File: config.mk
export PLATFORM = asap7
export DESIGN_NAME = des_mode_ctrl
export DESIGN_NICKNAME = d
export VERILOG_FILES = /design/src/rtl/des_mode_ctrl.sv
export SDC_FILE = /design/constraint.sdc
export NUM_CORES = 1
export LEC_CHECK = 0
export BUFFER_PORTS_ARGS = -buffer_cell BUFx2_ASAP7_75t_R
export CAP_MARGIN = 20
export CORE_MARGIN = 1.5
export CORE_UTILIZATION = 37
export CORNER = WC
export DETAILED_ROUTE_END_ITERATION = 7
export GPL_ROUTABILITY_DRIVEN = 0
export GPL_TIMING_DRIVEN = 0
export HOLD_SLACK_MARGIN = 5.0
export SYNTH_ARGS = -nofsm -noshare
export SYNTH_HDL_FRONTEND = slang
export SYNTH_SLANG_ARGS = --single-unit
File: constraint.sdc
# times in ps, capacitances in fF
create_clock -name clk -period 2740 [get_ports clk]
set_input_delay 411 -clock clk [delete_from_list [all_inputs] [get_ports clk]]
set_output_delay 411 -clock clk [all_outputs]
set_load 10 [all_outputs]
File: src/rtl/des_mode_ctrl.sv
// Block-mode controller for the iterative encryption core: applies ECB/CBC
// chaining to plaintext blocks and sequences the core's 4-phase req/ack handshake.
module des_mode_ctrl #(
    parameter int N_B   = 64,
    parameter int N_K   = 64,
    parameter int CNT_W = 16
) (
    input  logic             clk,
    input  logic             rst,
    input  logic [N_K-1:0]   key,
    input  logic [N_B-1:0]   iv,
    input  logic             init,
    input  logic             cbc_en,
    input  logic [N_B-1:0]   p_data,
    input  logic             p_valid,
    output logic             p_ready,
    output logic [N_B-1:0]   c_data,
    output logic             c_valid,
    input  logic             c_ready,
    output logic [N_K-1:0]   core_k,
    output logic [N_B-1:0]   core_m,
    output logic             core_req,
    input  logic [N_B-1:0]   core_c,
    input  logic             core_ack,
    output logic             busy,
    output logic [CNT_W-1:0] blk_cnt,
    output logic [1:0]       state_dbg
);

    // Handshakes: a plaintext block transfers on a cycle with p_valid && p_ready,
    // a ciphertext block on c_valid && c_ready; valid holds its data until taken.
    typedef enum logic [1:0] {IDLE, REQ, REL, OUT} state_t;

    state_t             state_q, state_d;
    logic [N_B-1:0]     c_data_q, c_data_d;
    logic [N_K-1:0]     core_k_q, core_k_d;
    logic [N_B-1:0]     core_m_q, core_m_d;
    logic [N_B-1:0]     chain_q, chain_d;
    logic [CNT_W-1:0]   blk_cnt_q, blk_cnt_d;
    logic               core_req_q, core_req_d;
    logic               c_valid_q, c_valid_d;
    logic               busy_q, busy_d;

    always_comb begin
        state_d   = state_q;
        c_data_d  = c_data_q;
        core_k_d  = core_k_q;
        core_m_d  = core_m_q;
        chain_d   = chain_q;
        blk_cnt_d = blk_cnt_q;
        case (state_q)
            IDLE: begin
                // init wins over a waiting block; nothing is accepted that cycle
                if (init) begin
                    chain_d = iv;
                end else if (p_valid) begin
                    core_k_d = key;
                    core_m_d = cbc_en ? (p_data ^ chain_q) : p_data;
                    state_d  = REQ;
                end
            end
            REQ: begin
                if (core_ack) begin
                    c_data_d = core_c;
                    chain_d  = core_c;
                    state_d  = REL;
                end
            end
            REL: begin
                if (!core_ack) begin
                    state_d = OUT;
                end
            end
            OUT: begin
                if (c_ready) begin
                    blk_cnt_d = blk_cnt_q + CNT_W'(1);
                    state_d   = IDLE;
                end
            end
            default: state_d = IDLE;
        endcase
        core_req_d = (state_d == REQ);
        c_valid_d  = (state_d == OUT);
        busy_d     = (state_d != IDLE);
    end

    always_ff @(posedge clk or posedge rst) begin
        if (rst) begin
            state_q    <= IDLE;
            c_data_q   <= '0;
            core_k_q   <= '0;
            core_m_q   <= '0;
            chain_q    <= '0;
            blk_cnt_q  <= '0;
            core_req_q <= 1'b0;
            c_valid_q  <= 1'b0;
            busy_q     <= 1'b0;
        end else begin
            state_q    <= state_d;
            c_data_q   <= c_data_d;
            core_k_q   <= core_k_d;
            core_m_q   <= core_m_d;
            chain_q    <= chain_d;
            blk_cnt_q  <= blk_cnt_d;
            core_req_q <= core_req_d;
            c_valid_q  <= c_valid_d;
            busy_q     <= busy_d;
        end
    end

    // p_ready is the only combinational output: it must drop in the init cycle
    assign p_ready   = (state_q == IDLE) && !init && !rst;
    assign c_data    = c_data_q;
    assign c_valid   = c_valid_q;
    assign core_k    = core_k_q;
    assign core_m    = core_m_q;
    assign core_req  = core_req_q;
    assign busy      = busy_q;
    assign blk_cnt   = blk_cnt_q;
    assign state_dbg = state_q;

endmodule

# Word level (Yosys, flattened, before mapping)
# Cells that the tools add are included.
[op_classes]
addsub = 1
multipliers = 0
div_mod_pow = 0
n_lt_le_gt_ge = 0
n_eq_ne = 7
n_shift = 0
n_mux = 10
bitwise = 2
n_reduce_logical = 11
[op_table]
columns = ["cell", "count"]
rows = [
  ["2-to-1 mux 64 bit", 3],
  ["case mux 64 bit (2 select lines)", 1],
  ["bitwise XOR 64 bit", 1],
  ["adder 16 x 1 -> 16 bit (second input constant)", 1],
  ["2-to-1 mux 2 bit", 5],
  ["case mux 2 bit (4 select lines)", 1],
  ["== test 2 bit (second input constant)", 3],
  ["AND reduction 3 bit", 2],
  ["== test 2 x 1 -> 1 bit (second input constant)", 2],
  ["!= test 2 bit (second input constant)", 2],
  ["AND reduction 2 bit", 2],
  ["nonzero test 2 bit", 2],
  ["logical AND 1 bit", 2],
  ["zero test 1 bit", 2],
  ["zero test 2 bit", 1],
  ["NOT 1 bit", 1],
]
[totals]
regBits = 277
latchBits = 0
ram_bits = 0
romBits = 0
input_bits = 263
output_inout_bits = 214
word_cells = 40
mem_count = 0

# Longest topological paths before layout
# Gate-level depths: netlist (run 1).
[depth]
depth_word = 4
mapped_depth = 7
depth_no_buf = 4

# Worst setup path before layout (run 1)
# Ideal clock, no wire load.
[synth_path]
path_type = "input port to output port"
startpoint = "input rst"
endpoint = "output p_ready"
arrival_time_ps = 2027.5
slack_ps = 301.5
cell_stages = 2
n_path_buf = 0
cell_sequence = "INVx1 > AND4x1"
[synth_between]
elab_chain_len = 2
[synth_lines]
columns = ["item", "line", "rtl"]
rows = [
  ["from (decl)", "9", "input logic rst,"],
  ["zero test 1 bit", "112", "assign p_ready = (state_q == IDLE) && !init && !rst;"],
  ["logical AND 1 bit", "112", ""],
  ["to (decl)", "16", "output logic p_ready,"],
]
# Every way passes these cells.

# Worst setup path in the final report (run 1)
# Same ends and word-level chain as after synthesis.

==> flow_summary.toml, run 1 <==
[power_and_ir_drop]
p_leak_nw = 2560
irDropWorstVdd_mv = 0.563
power_density_mw_per_mm2 = 2350
p_total_w = 0.000639

[critical_path]
start_kind = "input port"
crit_slowest_cell = "BUFx2"
critPathMaxFanout = 38
crit_required_ps = 2329
slowest_delay_ps = 61
cp_data_arrival_time_ps = 895
r2r-start = "state_dbg[1]"
r2r_end = "busy"
r2r_slack_ps = 2225
worstRegToRegCells = 7
crit_path_end_kind = "output pin"
crit_path_frequent_cell = "BUFx16f"
worstPathCellList = "BUFx2, INVx4, BUFx16f, BUFx16f, BUFx16f, BUFx16f, BUFx16f, AND4x1, BUFx2"
path_class = "input port to output pin"

[layout]
fin_nets = 2520
antenna_cells = 0
register_area_um2 = 105
drive_above_1_share = 0.448
multi_input_area_um2 = 85.5
instances_no_fill = 2441
syn2layout_area_growth_pct = 29.6
fill_cells = 3003

[routing]
wl_m4_um = 757
firstDrtPassIters = 4
avgRoutedWirePerCell_um = 2.55
drc = 0
vias = 15833
routed_via_density = 6.49
final_antenna_net_count = 0
dr.first_iter.drc_count = 204
route.m3.wl_mm = 2.70
drt_wl_total_mm = 6.22
route.layer.m2.wl_mm = 2.37

[die]
die-area_um2 = 719
start_util = 0.376
fp.dieW_um = 26.8
core_area_um2 = 558
core.rowCount = 87
io_pins = 477
die_h_um = 26.8

[synth]
yosysWarningCount = 1
ys_types = 24
syn_inst = 1477
syn-cell-area_um2 = 210
synth-async-reset-ratio = 1.00
synth_top_area_share = 0.500
synth.top_cells.by_area = "DFFASRHQNx1 50%, OA21x2 12%, NAND2x1 8.1%"
syn_avg_cell_area_um2 = 0.142
synth_ff_type = "DFFASRHQNx1"
synth_top_cell_by_area = "DFFASRHQNx1"
ys_seq_area_frac = 0.500
synth-seq-cells = 277
yosysMostFrequentCell = "INVx1"
synth_common_cells = "281 x INVx1, 277 x DFFASRHQNx1, 256 x OA21x2"

[grt]
grt-ovfl-total = 0
grt_pass1_wl_mm = 9.14
grt_max_degree = 39
grtUsageTotal = 0.101
grt_pass1_vias = 14622

[clocking]
root_buffer = "BUFx8"
tritoncts = "done"
cts_sinks = 277
clock_latency_ps = 126
htree_levels = 1
ctsHoldBuffers = 0
path_clk_slew_ps = 26
post_cts_resized = 0
cts_setup_buffers = 0
cts-buffers-inserted = 19
clk_path_buf_depth = 3

[sta]
rsz0062_at_grt = "no"
clock.fmax_mhz = 766
maxSlewViolCount = 0
hold_violations = 0
setup_viol = 0
finClkSkew_ps = 12.0
fin_crit_sh = 0.477
max_slew_margin = 0.629
layout_min_cycle_time_ps = 1306
worst_pin_slew_ps = 119

[place]
dp_cells = 2410
place_hpwl_mm = 4.96
io_buffers = 475

[worst_hold_path]
hp-start = "blk_cnt[15]"
worstHoldPathType = "flop to flop"
min_to = "blk_cnt[15]"
min_path_cells = 2

[outcome]
status = "finished clean"

[flow_run]
cap_violations = 0
==> cell families (layout without fill, tap and decap cells) <==
family,after synthesis,count (layout),share of synthesized area
buffers and inverters,377,891,0.0925
AND/OR/NAND/NOR,353,353,0.148
XOR/XNOR,78,78,0.0599
AO/OA/AOI/OAI,391,391,0.199
other,1,277,0.000208
flip-flops,277,277,0.500
==> sequential cells by signal (all words and copies together), names as in the netlist <==
signal	cells
blk_cnt	16
busy	1
c_data	64
c_valid	1
chain_q	64
core_k	64
core_m	64
core_req	1
state_dbg	2
==> layout make-up <==
type | count | share of cell area
Tap cell | 174 | 0.0186
Multi-Input combinational cell | 822 | 0.314
Sequential cell | 277 | 0.386
Clock buffer | 27 | 0.0266
Inverter | 283 | 0.0458
Tie cell | 277 | 0.0445
Clock inverter | 4 | 0.00209
Buffer | 94 | 0.0258
Timing Repair Buffer | 483 | 0.137
==> where the power goes <==
part	internal (W)	switching (W)	total (W)	leakage, nW
Clock	0.0000439	0.0000345	0.0000785	161
Combinational	0.000128	0.000241	0.000370	1650
Sequential	0.000164	0.0000248	0.000190	743
Total	0.000335	0.000301	0.000639	2560
==> worst max path at each step <==
| stage | start | endpoint | slack, ps | cells past startpoint |
|---|---|---|---|---|
| floorplan | rst | p_ready | 301 | 2 |
| detailed placement | rst | p_ready | 1458 | 9 |
| finish | rst | p_ready | 1434 | 9 |
| global placement | rst | p_ready | -185 | 4 |
| CTS | rst | p_ready | 1455 | 9 |
| global route | rst | p_ready | 1411 | 9 |
==> critical path: cells and delay by family <==
family,cells,cell delay (ps)
buffers and inverters,8,376
and+or+nand+nor,1,52
==> routing by layer <==
layer,up-vias,share of wire,track usage
M2,8670,0.38,0.227
M5,4,0.063,0.0395
M6,0,0,0
M4,283,0.12,0.0484
M3,1051,0.43,0.184
M1,5825,-,-
M7,-,0,0
==> layout by cell type (no fill, tap or decap), drive strengths merged <==
master,synthesis,final
BUF,94,604
INV,283,286
DFFASRHQN,277,277
TIEHI,1,277
OA21,256,256
NAND2,194,194
XNOR2,78,78
OR3,71,71
OR2,69,69
OAI21,67,67
AOI21,64,64
OR4,6,6
AND2,4,4
NOR2,3,3
OR5,2,2
AND4,2,2
AND3,2,2
AO21,2,2
AOI211,1,1
OA211,1,1
CKINVDC,0,1
==> through the flow <==
| step | worst slack [ps] | util | instance area, µm² | setup TNS, ps | hold WS [ps] |
|---|---|---|---|---|---|
| floorplan | 301 | - | 222 | 0 | 99.5 |
| global placement | -185 | 0.469 | 262 | -185 | 101 |
| detailed placement | 1458 | 0.474 | 264 | 0 | 101 |
| CTS | 1455 | 0.488 | 272 | 0 | 102 |
| global route | 1411 | 0.488 | 272 | 0 | 105 |
| finish | 1434 | 0.488 | 272 | 0 | 101 |
Note: power is estimated with default switching activity, not from simulation.
==> run 2, diff against run 1 <==
==> constraint.sdc (replaced) <==
# times in ps, capacitances in fF
create_clock -name clk -period 1250 [get_ports clk]
set_input_delay 187.5 -clock clk [delete_from_list [all_inputs] [get_ports clk]]
set_output_delay 187.5 -clock clk [all_outputs]
set_load 10 [all_outputs]
==> flow_summary.toml, run 2 (synthesis results as in run 1) <==
[outcome]
status = "finished clean"

[die]
core_area_um2 = 558
die_h_um = 26.8
start_util = 0.376
die-area_um2 = 719
core.rowCount = 87
io_pins = 477
fp.dieW_um = 26.8

[critical_path]
r2r_slack_ps = 738
worstPathCellList = "BUFx2, INVx6, BUFx24, BUFx24, BUFx24, AND4x1, BUFx2"
crit_path_frequent_cell = "BUFx24"
crit_start = "rst"
worstRegToRegCells = 7
crit_path_end_kind = "output pin"
path_class = "input port to output pin"
r2r-start = "state_dbg[1]"
cp_data_arrival_time_ps = 644
slowest_delay_ps = 68
crit_slowest_cell = "BUFx24"
start_kind = "input port"
critPathMaxFanout = 53
crit_end = "p_ready"
crit_required_ps = 1063
r2r_end = "busy"

[clocking]
ctsHoldBuffers = 0
root_buffer = "BUFx8"
path_clk_slew_ps = 23
clk_path_buf_depth = 3
clock_latency_ps = 127
tritoncts = "done"
cts_setup_buffers = 0
cts_sinks = 277
post_cts_resized = 0
cts-buffers-inserted = 18
htree_levels = 1

[routing]
vias = 15784
drc = 0
final_antenna_net_count = 0
drt_wl_total_mm = 6.18
dr.first_iter.drc_count = 288
avgRoutedWirePerCell_um = 2.53
firstDrtPassIters = 4
routed_via_density = 6.47

[worst_hold_path]
worstHoldPathType = "input port to async pin"

[power_and_ir_drop]
seqPwrFrac = 0.299
switching_share = 0.475
power_density_mw_per_mm2 = 5120
p_leak_nw = 2540
power_frac_clock = 0.119
internal_power_w = 0.000726
irDropWorstVdd_mv = 1.21
pwr-share-comb = 0.582
p_sw_w = 0.000659
p_total_w = 0.00139

[layout]
layout_common_cells = "567 x BUFx2, 280 x INVx1, 277 x DFFASRHQNx1, 277 x TIEHIx1, 256 x OA21x2"
fin_nets = 2516
design_area_um2 = 271
syn2layout_area_growth_pct = 29.1
final_common_cell = "BUFx2"
drive_above_1_share = 0.447
antenna_cells = 0
fin_util = 0.486

[grt]
grt_pass1_vias = 14607
grt-ovfl-total = 0
grt_pass1_wl_mm = 9.12
grt_max_degree = 54
grtUsageTotal = 0.101

[sta]
finClkSkew_ps = 12.0
fin_crit_sh = 0.665
hold_violations = 0
maxSlewViolCount = 0
clock.fmax_mhz = 1200
setup_viol = 0
layout_min_cycle_time_ps = 831
worst_pin_slew_ps = 117
max_slew_margin = 0.635
rsz0062_at_grt = "no"

[place]
io_buffers = 475
post_dp_cell_area_um2 = 264
place_hpwl_mm = 4.89

[flow_run]
cap_violations = 0
[run 2: changes by cell type in the layout (fill, tap and decap cells not counted), moves of 3 or more]
| cell | change |
|---|---|
| BUFx16f | -7 |
| BUFx10 | -4 |
| INVx6 | +3 |
| BUFx24 | +4 |
[run 2: worst min path at each step]
stage                           start     endpoint  slack, ps
after global routing              rst   core_k[38]         78
after global placement     chain_q[0]   chain_q[0]        102
after floorplan            chain_q[0]   chain_q[0]        100
final                             rst   core_k[31]         84
after detailed placement  chain_q[57]  chain_q[57]        102
after CTS                         rst   core_k[38]         81
[run 2: layout make-up]
| class | count | area, µm² |
|---|---|---|
| fill | 3008 | 287 |
| sequential | 277 | 105 |
| multi-input combinational | 822 | 85.5 |
| timing repair buffer | 480 | 36.7 |
| inverter | 283 | 12.5 |
| tie | 277 | 12.1 |
| buffer | 94 | 7.01 |
| clock buffer | 24 | 6.49 |
| tap | 174 | 5.07 |
| clock inverter | 8 | 0.729 |
[run 2: routing by layer]
layer / GRT usage / wire length [µm] / vias to the layer above
M6: 0 / 0 / 0
M5: 0.0392 / 393 / 2
M1: - / - / 5820
M7: 0 / 0 / -
M4: 0.0482 / 812 / 295
M2: 0.234 / 2340 / 8552
M3: 0.179 / 2640 / 1115
[run 2: power groups by stage]
stage	registers [W]	logic, W	clock network (W)
detailed placement	0.000419	0.000812	0
finish	0.000415	0.000808	0.000165
floorplan	0.000414	0.000657	0
global route	0.000421	0.000841	0.000174
global placement	0.000421	0.000808	0
CTS	0.000415	0.000815	0.000168
[run 2: critical path: cells and delay by family]
kind                   cells  cell delay [ps]
buffers and inverters      6              328
AND/OR/NAND/NOR            1               55
[run 2: metrics by stage]
step                      hold slack (ps)  worst slack (ps)  std cells  setup TNS [ps]
final                                83.6               419       2439               0
after global routing                 78.2               407       2439               0
after CTS                            81.4               464       2439               0
after detailed placement              102               469       2407               0
after global placement                102              -284       2402            -284
after floorplan                      99.5              6.40       1753               0
==> run 3, diff against run 2 <==
==> constraint.sdc (replaced) <==
# times in ps, capacitances in fF
create_clock -name clk -period 690 [get_ports clk]
set_input_delay 103.5 -clock clk [delete_from_list [all_inputs] [get_ports clk]]
set_output_delay 103.5 -clock clk [all_outputs]
set_load 10 [all_outputs]
==> flow_summary.toml, run 3 (synthesis results as in run 1) <==
[critical_path]
r2r_end = "busy"
crit_path_end_kind = "output pin"
cp_data_arrival_time_ps = 535
start_kind = "flop"
path_class = "flop to output pin"
worstRegToRegCells = 7
r2r_slack_ps = 189
crit_required_ps = 587
critPathMaxFanout = 10
r2r-start = "state_dbg[1]"

[layout]
antenna_cells = 0
drive_above_1_share = 0.463
fin_nets = 2583
layout_common_cells = "636 x BUFx2, 280 x INVx1, 277 x DFFASRHQNx1, 277 x TIEHIx1, 256 x OA21x2"
fill_cells = 3019
syn2layout_area_growth_pct = 31.4
design_area_um2 = 276
final_common_cell = "BUFx2"

[grt]
grt_pass1_vias = 14617
grt_pass1_wl_mm = 9.04
grt_max_degree = 89
grtUsageTotal = 0.0998
grt_use_m4 = 0.0466
globalRoutem2Util = 0.229
use_m3 = 0.181
grt-ovfl-total = 0
grt_busiest_layer = "M2"

[worst_hold_path]
hp-start = "iv[54]"
worstHoldPathType = "input port to flop"
min_to = "chain_q[54]"
min_path_cells = 3

[clocking]
clock_latency_ps = 127
cts-buffers-inserted = 18
htree_levels = 1
cts_setup_buffers = 0
path_clk_slew_ps = 22
clk_path_buf_depth = 3
tritoncts = "done"
root_buffer = "BUFx8"
cts_sinks = 277

[place]
place_hpwl_mm = 4.87
post_dp_cell_area_um2 = 263
io_buffers = 475

[routing]
drc = 0
wl_m4_um = 737
route.layer.m2.wl_mm = 2.37
final_antenna_net_count = 0
route.m3.wl_mm = 2.70
dr.first_iter.drc_count = 238
avgRoutedWirePerCell_um = 2.46
vias = 16074
routed_via_density = 6.42
drt_wl_total_mm = 6.16
firstDrtPassIters = 4

[sta]
finClkSkew_ps = 13.3
hold_violations = 0
fin_setup_tns_ps = 0
max_slew_margin = 0.000723
hold-worst-slack_ps = 9.50
worst_pin_slew_ps = 320
rsz0062_at_grt = "no"
layout_min_cycle_time_ps = 638
setup_viol = 0
fin_crit_sh = 0.925
maxSlewViolCount = 0
clock.fmax_mhz = 1570

[die]
io_pins = 477
core_area_um2 = 558
start_util = 0.376
die-area_um2 = 719
fp.dieW_um = 26.8
die_h_um = 26.8
core.rowCount = 87

[power_and_ir_drop]
p_leak_nw = 2600
irDropWorstVdd_mv = 2.39
power_density_mw_per_mm2 = 9160

[flow_run]
cap_violations = 0

[outcome]
status = "finished clean"
==> run 3: area by class of cell <==
class,count,area (µm²),share of cell area
multi-input combinational,822,85.5,0.310
sequential,277,105,0.381
tap,174,5.07,0.0184
tie,277,12.1,0.0439
clock inverter,3,0.248,0.000899
clock buffer,28,7.30,0.0265
inverter,283,12.6,0.0456
timing repair buffer,547,41.0,0.149
buffer,94,7.01,0.0254
==> run 3: routing by layer <==
metal / vias to the layer above / part of all wire
M1: 5952 / -
M2: 8765 / 0.39
M3: 1082 / 0.44
M4: 275 / 0.12
M5: 0 / 0.057
M6: 0 / 0
M7: - / 0
==> run 3: critical path, cell delays in order (launching register included) <==
cell         delay [ps]
DFFASRHQNx1          92
BUFx2                60
BUFx2                66
BUFx2                66
AND4x1               55
BUFx2                61
==> run 3: worst max path at each step <==
stage | startpoint | to | slack, ps | depth (start not counted)
5_1_grt | state_dbg[0] | p_ready | 23 | 5
3_5_place_dp | rst | p_ready | 126 | 6
2_1_floorplan | rst | p_ready | 62 | 2
6_report | state_dbg[0] | p_ready | 52 | 5
3_3_place_gp | rst | p_ready | -99 | 4
4_1_cts | state_dbg[0] | p_ready | 39 | 5
==> run 3: timing repair <==
item | CTS | global route
endpoints found under the hold margin | 63 | 42
resized for setup | 0 | 0
hold buffers | 27 | 42
==> run 3: stage by stage <==
step,worst slack [ps],util,instances,power [W]
after floorplan,61.9,-,1753,0.00194
after global placement,-98.7,0.469,2402,0.00222
after detailed placement,126,0.472,2405,0.00223
after CTS,39.2,0.489,2463,0.00254
after global routing,23.3,0.494,2505,0.00261
final,51.7,0.494,2505,0.00253
==> run 3: power breakdown <==
| part | switching (W) | internal (W) | total (W) |
|---|---|---|---|
| sequential | 0.0000986 | 0.000652 | 0.000751 |
| combinational | 0.000957 | 0.000509 | 0.00147 |
| clock | 0.000134 | 0.000174 | 0.000309 |
| total | 0.00119 | 0.00133 | 0.00253 |
